$ cat src/rtl/wb_rr_arbiter.sv
// ---------------------------------------------------------------------------
// wb_rr_arbiter: round-robin N-master to 1-slave pipelined Wishbone arbiter
// with cycle-locked grants, outstanding tracking and a hung-cycle watchdog.
// Rev 1.0
// ---------------------------------------------------------------------------
`default_nettype none

module wb_rr_arbiter #(
  parameter int NM      = 2,
  parameter int AW      = 30,
  parameter int DW      = 32,
  parameter int OW      = 4,
  parameter int TIMEOUT = 255
) (
  input  logic                 clk,
  input  logic                 rst,
  input  logic [NM-1:0]        m_cyc,
  input  logic [NM-1:0]        m_stb,
  input  logic [NM-1:0]        m_we,
  input  logic [NM*AW-1:0]     m_adr,
  input  logic [NM*DW/8-1:0]   m_sel,
  input  logic [NM*DW-1:0]     m_dat_w,
  output logic [DW-1:0]        m_dat_r,
  output logic [NM-1:0]        m_ack,
  output logic [NM-1:0]        m_err,
  output logic [NM-1:0]        m_stall,
  output logic [NM-1:0]        grant,
  output logic                 s_cyc,
  output logic                 s_stb,
  output logic                 s_we,
  output logic [AW-1:0]        s_adr,
  output logic [DW/8-1:0]      s_sel,
  output logic [DW-1:0]        s_dat_w,
  input  logic [DW-1:0]        s_dat_r,
  input  logic                 s_ack,
  input  logic                 s_err,
  input  logic                 s_stall
);

  localparam int SW  = DW / 8;
  localparam int LW  = (NM > 1) ? $clog2(NM) : 1;
  localparam int WDW = $clog2(TIMEOUT + 2);
  localparam logic [OW-1:0]  OUT_MAX  = '1;
  localparam logic [WDW-1:0] WD_LIMIT = (TIMEOUT == 0) ? '0 : WDW'(TIMEOUT - 1);

  typedef enum logic [1:0] {ST_IDLE, ST_BUSY, ST_ABORT} state_t;

  state_t          state, state_nx;
  logic [NM-1:0]   grant_nx;
  logic [LW-1:0]   last, last_nx, pick;
  logic [OW-1:0]   outstanding, out_nx;
  logic [WDW-1:0]  wdog, wdog_nx;
  logic            found, full, resp, fire;
  logic            own_cyc, own_stb, own_we;
  logic [AW-1:0]   own_adr;
  logic [SW-1:0]   own_sel;
  logic [DW-1:0]   own_dat;
  logic [LW:0]     sum;

  assign m_dat_r = s_dat_r;

  // First requester at or after last+1, wrapping modulo NM.
  always_comb begin
    pick  = last;
    found = 1'b0;
    sum   = '0;
    for (int k = 1; k <= NM; k++) begin
      sum = {1'b0, last} + (LW+1)'(k);
      if (sum >= (LW+1)'(NM))
        sum = sum - (LW+1)'(NM);
      if (!found && m_cyc[sum[LW-1:0]]) begin
        pick  = sum[LW-1:0];
        found = 1'b1;
      end
    end
  end

  // Owner mux is driven by the registered owner index only.
  always_comb begin
    own_cyc = 1'b0;
    own_stb = 1'b0;
    own_we  = 1'b0;
    own_adr = '0;
    own_sel = '0;
    own_dat = '0;
    for (int i = 0; i < NM; i++) begin
      if (last == LW'(i)) begin
        own_cyc = m_cyc[i];
        own_stb = m_stb[i];
        own_we  = m_we[i];
        own_adr = m_adr[i*AW +: AW];
        own_sel = m_sel[i*SW +: SW];
        own_dat = m_dat_w[i*DW +: DW];
      end
    end
  end

  always_comb begin
    state_nx = state;
    grant_nx = grant;
    last_nx  = last;
    out_nx   = outstanding;
    wdog_nx  = wdog;
    s_cyc    = 1'b0;
    s_stb    = 1'b0;
    s_we     = 1'b0;
    s_adr    = '0;
    s_sel    = '0;
    s_dat_w  = '0;
    m_ack    = '0;
    m_err    = '0;
    m_stall  = '1;
    full     = (outstanding == OUT_MAX);
    resp     = s_ack | s_err;
    fire     = 1'b0;
    case (state)
      ST_IDLE: begin
        if (|m_cyc) begin
          state_nx = ST_BUSY;
          last_nx  = pick;
          grant_nx = NM'(1) << pick;
          out_nx   = '0;
          wdog_nx  = '0;
        end
      end
      ST_BUSY: begin
        s_cyc         = own_cyc;
        s_stb         = own_stb & ~full;
        s_we          = own_we;
        s_adr         = own_adr;
        s_sel         = own_sel;
        s_dat_w       = own_dat;
        m_stall[last] = s_stall | full;
        m_ack[last]   = s_ack;
        fire          = (TIMEOUT != 0) && own_cyc && (outstanding != '0) &&
                        (wdog == WD_LIMIT) && !resp;
        m_err[last]   = s_err | fire;
        if (!own_cyc) begin
          // Owner abandoned the cycle; any late slave response is dropped.
          state_nx = ST_IDLE;
          grant_nx = '0;
          out_nx   = '0;
          wdog_nx  = '0;
        end else if (fire) begin
          state_nx = ST_ABORT;
          out_nx   = '0;
          wdog_nx  = '0;
        end else begin
          wdog_nx = ((outstanding != '0) && !resp) ? wdog + 1'b1 : '0;
          case ({s_stb & ~s_stall, resp && (outstanding != '0)})
            2'b10:   out_nx = outstanding + 1'b1;
            2'b01:   out_nx = outstanding - 1'b1;
            default: out_nx = outstanding;
          endcase
        end
      end
      ST_ABORT: begin
        if (!own_cyc) begin
          state_nx = ST_IDLE;
          grant_nx = '0;
        end
      end
      default: state_nx = ST_IDLE;
    endcase
  end

  always_ff @(posedge clk or posedge rst) begin
    if (rst) begin
      state       <= ST_IDLE;
      grant       <= '0;
      last        <= LW'(NM - 1);
      outstanding <= '0;
      wdog        <= '0;
    end else begin
      state       <= state_nx;
      grant       <= grant_nx;
      last        <= last_nx;
      outstanding <= out_nx;
      wdog        <= wdog_nx;
    end
  end

endmodule

`default_nettype wire

$ cat config.mk
export PLATFORM = asap7
export DESIGN_NAME = wb_rr_arbiter
export DESIGN_NICKNAME = d
export VERILOG_FILES = /design/src/rtl/wb_rr_arbiter.sv
export SDC_FILE = /design/constraint.sdc
export NUM_CORES = 1
export LEC_CHECK = 0
export ABC_AREA = 1
export BUFFER_PORTS_ARGS = -buffer_cell BUFx2_ASAP7_75t_R
export CORE_ASPECT_RATIO = 1.4
export CORE_MARGIN = 1
export CORE_UTILIZATION = 41
export CORNER = WC
export DETAILED_ROUTE_END_ITERATION = 12
export GPL_ROUTABILITY_DRIVEN = 0
export GPL_TIMING_DRIVEN = 0
export PLACE_DENSITY = 0.89
export SYNTH_ARGS = -nofsm -noshare
export SYNTH_HDL_FRONTEND = slang
export SYNTH_SLANG_ARGS = --single-unit
$ cat constraint.sdc
# times in ps, capacitances in fF
create_clock -name clk -period 910 [get_ports clk]
set_clock_uncertainty 5 [all_clocks]
set_input_delay 273 -clock clk [delete_from_list [all_inputs] [get_ports clk]]
set_output_delay 273 -clock clk [all_outputs]
set_load 1 [all_outputs]
# [Yosys cells after proc, flatten, opt, wreduce, memory -nomap -nowiden]
# Index checks and enable logic that the tools add are counted.
[word_totals] regBits=18 input_bits=175 elab_cells=104
[op_classes] addsub=7 n_lt_le_gt_ge=6 eq_ne=11 shift=1 mux=43 n_bitwise=11 reduce_logical=20
[ops] cell="$mux 32" n=2
[ops] cell="$mux 30" n=2
[ops] cell="$mux 9" n=4
[ops] cell="$mux 4" n=5
[ops] cell="$pmux 9 s2" n=1
[ops] cell="$mux 1" n=16
[ops] cell="$mux 2" n=8
[ops] cell="$pmux 4 s2" n=2
[ops] cell="$add 9x1->9 const B" n=1
[ops] cell="$eq 9x8->1 const B" n=1
[ops] cell="$reduce_and 3->1" n=3
[ops] cell="$logic_and 1x1->1" n=7
[ops] cell="$lt 1x2->1 const B" n=3
[ops] cell="$ne 2x2->1 const B" n=3
[ops] cell="$pmux 2 s3" n=1
[ops] cell="$ne 5x5->1 const B" n=1
[ops] cell="$add 4x1->4 const B" n=1
[ops] cell="$and 2x2->2" n=2
[ops] cell="$eq 2x1->1 const B" n=2
[ops] cell="$eq 2x2->1 const B" n=2
[ops] cell="$eq 4x4->1 const B" n=1
[ops] cell="$ge 2x2->1 const B" n=2
[ops] cell="$pmux 2 s2" n=1
[ops] cell="$reduce_and 2->1" n=2
[ops] cell="18 further kinds" n=26

# [Logic depth before layout (Yosys ltp)]
# Gate-level depths: netlist of run 1.
[depth] depth_word=12 depth_mapped=10 depth_no_buf=10

# [Least setup slack after synthesis of run 1]
# No wires, ideal clock.
[synth_timing] path_type="input to output" startpoint="in m_cyc[0]" endpoint="out m_err[0]" arrival_ps=433.8 slack_ps=198.2 stages=6 n_path_buf=0 path_cell_list="INVx1 -> NAND2x1 -> NAND2x2 -> NOR2x2 -> AO21x1 -> AND2x2"
[synth_between] elab_chain_cells=7
[synth_rtl] item="start, declared" line_no="17" source="input logic [NM-1:0] m_cyc,"
[synth_rtl] item="$mux 1" line_no="87" source="if (last == LW'(i)) begin"
[synth_rtl] item="$logic_and 1x1->1 (2 in a row)" line_no="135" source="fire = (TIMEOUT != 0) && own_cyc && (outstanding != '0) &&"
[synth_rtl] item="$logic_and 1x1->1" line_no="136" source="(wdog == WD_LIMIT) && !resp;"
[synth_rtl] item="$or 1x1->1" line_no="137" source="m_err[last] = s_err | fire;"
[synth_rtl] item="$and 2x2->2 (no line)"
[synth_rtl] item="$mux 2" line_no="116" source="case (state)"
[synth_rtl] item="end, declared" line_no="25" source="output logic [NM-1:0] m_err,"
# Every way passes these cells.

# [Worst setup path in the final report of run 1]
[layout_timing] startpoint="in m_cyc[0]" endpoint="out m_err[1]"
# The elaborated chain is that of the path after synthesis.

==> results of run 1 <==
==> cell type report <==
class | count | area (sq um)
fill | 441 | 24.4
multi-input combinational | 182 | 21.6
inverter | 33 | 1.57
tie | 18 | 0.787
timing repair buffer | 251 | 18.3
clock buffer | 4 | 0.394
tap | 78 | 2.27
sequential | 18 | 6.82
buffer | 47 | 3.44
==> report_power, final <==
part / total [mW] / switching, mW / leakage, nW / internal, mW
clock: 0.0112 / 0.00562 / 6.13 / 0.00553
combinational: 0.158 / 0.0794 / 585 / 0.0784
sequential: 0.0222 / 0.00425 / 34.8 / 0.0179
total: 0.192 / 0.0892 / 626 / 0.102
==> sequential cells by signal (all words and copies together) (netlist names) <==
| name | cells |
|---|---|
| grant | 2 |
| last | 1 |
| outstanding | 4 |
| state | 2 |
| wdog | 9 |
==> metal layers <==
layer	GRT usage [%]	vias to the layer above	wire, um
M6	0	0	0
M2	28.8	1896	416
M1	-	1474	-
M4	14.4	123	430
M7	0	-	0
M5	6.56	0	111
M3	22.9	465	547
==> final timing paths <==
| check | from | to | slack, ps | cells past startpoint |
|---|---|---|---|---|
| setup reg to reg | last$_DFFE_PP1P_ | outstanding[2]$_DFFE_PP0P_ | 420 | 8 |
| hold reg to reg | grant[1]$_DFFE_PP0P_ | grant[1]$_DFFE_PP0P_ | 97 | 2 |
| setup / recovery | m_cyc[0] | m_err[1] | 115 | 8 |
| hold / removal | grant[1]$_DFFE_PP0P_ | grant[1]$_DFFE_PP0P_ | 97 | 2 |
| max in group asynchronous | rst | last$_DFFE_PP1P_ | 540 | 2 |
| min in group asynchronous | rst | wdog[5]$_DFFE_PP0P_ | 254 | 2 |
==> layout by cell type (no fill, tap or decap), drive strengths merged <==
master,instances
FA,1
BUF,302
AO22,68
NOR3,4
NAND3,4
OA211,3
AO21,5
XNOR2,2
OAI21,9
XOR2,7
INV,33
AND3,7
AND2,7
AOI21,8
OAI22,2
DFFASRHQN,18
OA21,3
NAND2,25
TIEHI,18
OR3,3
NOR2,24
==> kinds of logic after synthesis <==
logic type | Yosys count | synth area share [%]
AO/OA/AOI/OAI | 98 | 36.7
XOR/XNOR | 9 | 4.31
adder cells (fa/ha/maj) | 1 | 0.609
buffers and inverters | 80 | 15.0
flip-flops | 18 | 20.4
other | 1 | 0.131
AND/OR/NAND/NOR | 74 | 22.9
==> worst max-delay path, stage by stage <==
cell and delay [ps]:
BUFx2 29, INVx1 20, NAND2x1 21, NAND2x2 36, NOR2x2 30, AO21x1 43
AND2x2 34, BUFx2 29
==> results.sh, run 1 <==
export IMPL_fmax_ghz=1.26
export IMPL_finalSetupViolations=0
export IMPL_yosys_area_top_type="AO22x1"
export IMPL_p_leak_nw=626
export IMPL_htreeDepth=1
export IMPL_synth_seq_area_share_pct=20.4
export IMPL_finalWorstSetupSlack_ps=115
export IMPL_synthTopCellsByCount="AO22x1 (68), BUFx2 (46), INVx1 (28)"
export IMPL_crit_type="in -> out"
export IMPL_maxCapViolCount=0
export IMPL_rsz0062_at_grt="false"
export IMPL_tightestPinTransition_ps=243
export IMPL_place_ws_ps=117
export IMPL_clk_path_buf_depth=2
export IMPL_ys_top_cells_by_area="AO22x1 (27%), DFFASRHQNx1 (20%), BUFx2 (10%)"
export IMPL_synth_warnings=1
export IMPL_powerDensity_nw_per_um2=3470
export IMPL_diodes=0
export IMPL_first_global_vias=3987
export IMPL_clkSinkCount=18
export IMPL_synthCells=281
export IMPL_max_slew_margin_rel_pct=24.0
export IMPL_outcome="finished, final reports clean"
export IMPL_hold_viol_final=0
export IMPL_hold_buffers=0
export IMPL_area_growth_syn_to_layout_pct=64.8
export IMPL_clk_latency_ps=68
export IMPL_core_area_sq_um=79.6
export IMPL_cts_root_buf="BUFx2"
export IMPL_drt_pass1_iterations=4
export IMPL_cts_setup_buffers=0
export IMPL_layout_worst_path_cycle_share_pct=87.3
export IMPL_avgSynthCellArea_sq_um=0.119
export IMPL_die_w_um=9.64
export IMPL_grt_pass1_wl_um=2130
export IMPL_grt_max_degree=19
export IMPL_synth_top_cell_area_share_pct=26.6
export IMPL_finalWirelength_um=1510
export IMPL_cp_max_fo=4
export IMPL_cts_resized=0
export IMPL_worstPathArrival_ps=517
export IMPL_io_pins=284
export IMPL_synth_ff_type="DFFASRHQNx1"
export IMPL_wire_per_inst_um=2.39
export IMPL_drive_gt1_share_pct=61.7
export IMPL_fin_cells=631
export IMPL_ys_ff_latch=18
export IMPL_via_per_inst=6.27
export IMPL_hp_class="reg -> reg"
export IMPL_async_reset_ff_share_pct=100
export IMPL_rows=39
export IMPL_worstPathRequired_ps=632
export IMPL_drc=0
export IMPL_fin_crit_ps=795
export IMPL_crit_path_start_kind="input pin"
export IMPL_dp_hpwl_um=1370
export IMPL_peakVddDrop_uv=979
export IMPL_setup_tns_final_ps=0
export IMPL_first_iter_violations=40
export IMPL_cts_tree="built"
export IMPL_syn_area_sq_um=33.5
export IMPL_layout_nets=730
export IMPL_fin_util_pct=69.3
export IMPL_synth_distinct_cells=28
export IMPL_whs_ps=97.2
export IMPL_dp_cells=627
export IMPL_portBuffers=251
export IMPL_grt_ovfl_total=0
export IMPL_clk_pin_slew_ps=47
export IMPL_yosysMostFrequentCell="AO22x1"
export IMPL_grt_usage_pct=14.4
export IMPL_power_mw=0.192
export IMPL_ant_nets=0
export IMPL_fin_area_sq_um=55.2
export IMPL_vias=3958
export IMPL_endpoint_kind="output port"
export IMPL_place_area_sq_um=54.8
export IMPL_initial_utilization_pct=42.1
export IMPL_dieArea_sq_um=122
export IMPL_numCtsBuffers=3
export IMPL_die_h_um=12.7
export IMPL_maxSlewViolCount=0
Note: power is estimated with default switching activity, not from simulation.
==> run 2, diff against run 1 <==
==> config.mk (replaced) <==
export PLATFORM = asap7
export DESIGN_NAME = wb_rr_arbiter
export DESIGN_NICKNAME = d
export VERILOG_FILES = /design/src/rtl/wb_rr_arbiter.sv
export SDC_FILE = /design/constraint.sdc
export NUM_CORES = 1
export LEC_CHECK = 0
export ABC_CLOCK_PERIOD_IN_PS = 910
export BUFFER_PORTS_ARGS = -buffer_cell BUFx2_ASAP7_75t_R
export CORE_ASPECT_RATIO = 1.4
export CORE_MARGIN = 1
export CORE_UTILIZATION = 44
export CORNER = WC
export DETAILED_ROUTE_END_ITERATION = 12
export GPL_ROUTABILITY_DRIVEN = 0
export GPL_TIMING_DRIVEN = 0
export PLACE_DENSITY = 0.9
export SYNTH_ARGS = -nofsm -noshare
export SYNTH_HDL_FRONTEND = slang
export SYNTH_SLANG_ARGS = --single-unit
==> results.sh, run 2 <==
export IMPL_initial_utilization_pct=44.8
export IMPL_hold_buffers=0
export IMPL_grt_pass1_wl_um=2140
export IMPL_clkSinkCount=18
export IMPL_worst_path_most_repeated_cell="BUFx2"
export IMPL_grt_use_m4_pct=4.70
export IMPL_hp_class="reg -> reg"
export IMPL_syn_area_sq_um=39.7
export IMPL_synthCells=394
export IMPL_p_comb_share_pct=86.8
export IMPL_final_common_cell="BUFx2"
export IMPL_max_slew_margin_rel_pct=23.5
export IMPL_fin_area_sq_um=61.4
export IMPL_p_leak_nw=815
export IMPL_synth_warnings=1
export IMPL_worstPathRequired_ps=632
export IMPL_rrSetupSlack_ps=398
export IMPL_slowest_stage="OR3x1"
export IMPL_p_sw_share_pct=41.1
export IMPL_clk_pin_slew_ps=31
export IMPL_synth_ff_type="DFFASRHQNx1"
export IMPL_yosys_area_top_type="AND2x2"
export IMPL_drive_gt1_share_pct=72.9
export IMPL_vias=4450
export IMPL_top_regs="wdog (9), outstanding (4)"
export IMPL_dp_hpwl_um=1240
export IMPL_p_int_mw=0.152
export IMPL_clk_latency_ps=73
export IMPL_finalSetupViolations=0
export IMPL_finalWirelength_um=1410
export IMPL_cts_resized=0
export IMPL_grt_use_m3_pct=25.4
export IMPL_min_from="wdog[2]$_DFFE_PP0P_"
export IMPL_cts_setup_buffers=0
export IMPL_synth_compound_area_share_pct=23.4
export IMPL_ys_top_cells_by_area="AND2x2 (32%), DFFASRHQNx1 (17%), AO21x1 (16%)"
export IMPL_crit_family="simple AND/OR/NAND/NOR gates"
export IMPL_die_w_um=10.0
export IMPL_path_buf_inv=2
export IMPL_io_pins=284
export IMPL_async_reset_ff_share_pct=100
export IMPL_outcome="finished, final reports clean"
export IMPL_endpoint_kind="output port"
export IMPL_numCtsBuffers=3
export IMPL_synthTopCellsByCount="AND2x2 (145), AO21x1 (74), BUFx2 (62)"
export IMPL_maxSlewViolCount=0
export IMPL_crit_path_start_kind="input pin"
export IMPL_fin_crit_ps=793
export IMPL_synthAdderAreaFrac_pct=0.846
export IMPL_core_area_sq_um=88.5
export IMPL_max_stage_delay_ps=51
export IMPL_drt_pass1_iterations=3
export IMPL_grt_ovfl_total=0
export IMPL_cp_cell_sequence="BUFx2, AND2x2, AOI21x1, OR3x1, NAND2x1, AND3x1, BUFx2"
export IMPL_first_iter_violations=104
export IMPL_worstPathArrival_ps=515
export IMPL_fmax_ghz=1.26
export IMPL_cp_max_fo=6
export IMPL_startpoint="m_cyc[0]"
export IMPL_cts_root_buf="BUFx4"
export IMPL_area_growth_syn_to_layout_pct=54.9
export IMPL_maxCapViolCount=0
export IMPL_ys_ff_latch=18
export IMPL_dieArea_sq_um=133
export IMPL_first_global_vias=4433
export IMPL_ant_nets=0
export IMPL_m2_usage_pct=23.6
export IMPL_synth_distinct_cells=33
export IMPL_rows=41
export IMPL_final_cell_mix="BUFx2 (311), AND2x2 (145), AO21x1 (74), DFFASRHQNx1 (18), TIEHIx1 (18)"
export IMPL_cts_tree="built"
export IMPL_top_register="wdog"
export IMPL_avgSynthCellArea_sq_um=0.101
export IMPL_layout_worst_path_cycle_share_pct=87.2
export IMPL_fin_util_pct=69.4
export IMPL_synth_xor_area_share_pct=2.02
export IMPL_powerDensity_nw_per_um2=4230
export IMPL_whs_ps=98.3
export IMPL_grt_max_degree=19
export IMPL_largest_reg_flops=9
export IMPL_yosysMostFrequentCell="AND2x2"
export IMPL_portBuffers=249
export IMPL_place_area_sq_um=60.9
export IMPL_power_mw=0.260
export IMPL_r2r_start="last$_DFFE_PP1P_"
export IMPL_hold_viol_final=0
export IMPL_rsz0062_at_grt="false"
export IMPL_via_per_inst=5.97
export IMPL_tightestPinTransition_ps=245
export IMPL_clk_path_buf_depth=2
export IMPL_whs_endpoint="wdog[2]$_DFFE_PP0P_"
export IMPL_peakVddDrop_uv=1390
export IMPL_crit_type="in -> out"
export IMPL_grt_usage_pct=12.3
export IMPL_htreeDepth=1
export IMPL_power_frac_seq_pct=8.1
export IMPL_holdPathStages=2
export IMPL_reg2reg_depth=9
export IMPL_r2r_end="outstanding[2]$_DFFE_PP0P_"
export IMPL_drc=0
export IMPL_synth_seq_area_share_pct=17.2
export IMPL_yosys_area_share_simple_pct=42.6
export IMPL_wire_per_inst_um=1.88
export IMPL_layout_nets=841
export IMPL_setup_tns_final_ps=0
export IMPL_synth_comb_area_leader="simple AND/OR/NAND/NOR gates"
export IMPL_globalRoute_busiestLayer="M3"
export IMPL_p_sw_mw=0.107
export IMPL_diodes=0
export IMPL_die_h_um=13.2
export IMPL_synth_top_cell_area_share_pct=32.0
export IMPL_clkPwrFrac_pct=5.2
[run 2: cell types whose count changed after synthesis, sizes merged, moves of 5 or more]
| cell | before | now |
|---|---|---|
| OR3 | 3 | 8 |
| NOR2 | 24 | 3 |
| NAND2 | 25 | 10 |
| AO22 | 68 | 2 |
| AO21 | 5 | 75 |
| AND2 | 7 | 145 |
| AOI21 | 8 | 2 |
| INV | 33 | 18 |
| XOR2 | 7 | 2 |
| BUF | 47 | 63 |
| AND3 | 7 | 12 |
[run 2: power groups by stage]
| stage | Combinational, mW | Sequential (mW) | Clock, mW |
|---|---|---|---|
| after floorplan | 0.160 | 0.0207 | 0 |
| after global routing | 0.236 | 0.0213 | 0.0140 |
| after CTS | 0.226 | 0.0210 | 0.0134 |
| after global placement | 0.223 | 0.0212 | 0 |
| final | 0.225 | 0.0210 | 0.0134 |
| after detailed placement | 0.226 | 0.0213 | 0 |
[run 2: final cells by class]
| class | instances | area [sq um] |
|---|---|---|
| buffer | 63 | 4.67 |
| clock buffer | 4 | 0.481 |
| fill | 525 | 27.0 |
| inverter | 18 | 0.802 |
| multi-input combinational | 294 | 27.3 |
| sequential | 18 | 6.82 |
| tap | 82 | 2.39 |
| tie | 18 | 0.787 |
| timing repair buffer | 249 | 18.2 |
[run 2: cell families after synthesis]
family | Yosys count
XOR/XNOR | 5
buffers and inverters | 81
AO/OA/AOI/OAI | 97
flip-flops | 18
adder cells (fa/ha/maj) | 2
AND/OR/NAND/NOR | 190
other | 1
[run 2: worst max path at each step]
| stage | depth (start not counted) | to |
|---|---|---|
| after floorplan | 6 | m_err[0] |
| after global placement | 7 | m_err[1] |
| after detailed placement | 7 | m_err[1] |
| after CTS | 7 | m_err[1] |
| after global routing | 8 | m_err[1] |
| final | 7 | m_err[1] |
[run 2: metrics by stage]
stage	setup slack, ps	cells
2_1_floorplan	158	411
3_3_place_gp	120	742
3_5_place_dp	119	742
4_1_cts	118	746
5_1_grt	98.4	746
6_report	117	746
[run 2: worst min-delay path, stage by stage (launching register included)]
cell and delay [ps]:
DFFASRHQNx1 88, NAND2x1 16, AND3x1 24
[run 2: metal layers]
| layer | share of wire (%) | routed length, um | vias to the layer above |
|---|---|---|---|
| M7 | 0 | 0 | - |
| M6 | 0 | 0 | 0 |
| M5 | 9.3 | 131 | 0 |
| M4 | 17 | 236 | 151 |
| M3 | 45 | 638 | 437 |
| M2 | 28 | 399 | 2089 |
| M1 | - | - | 1773 |
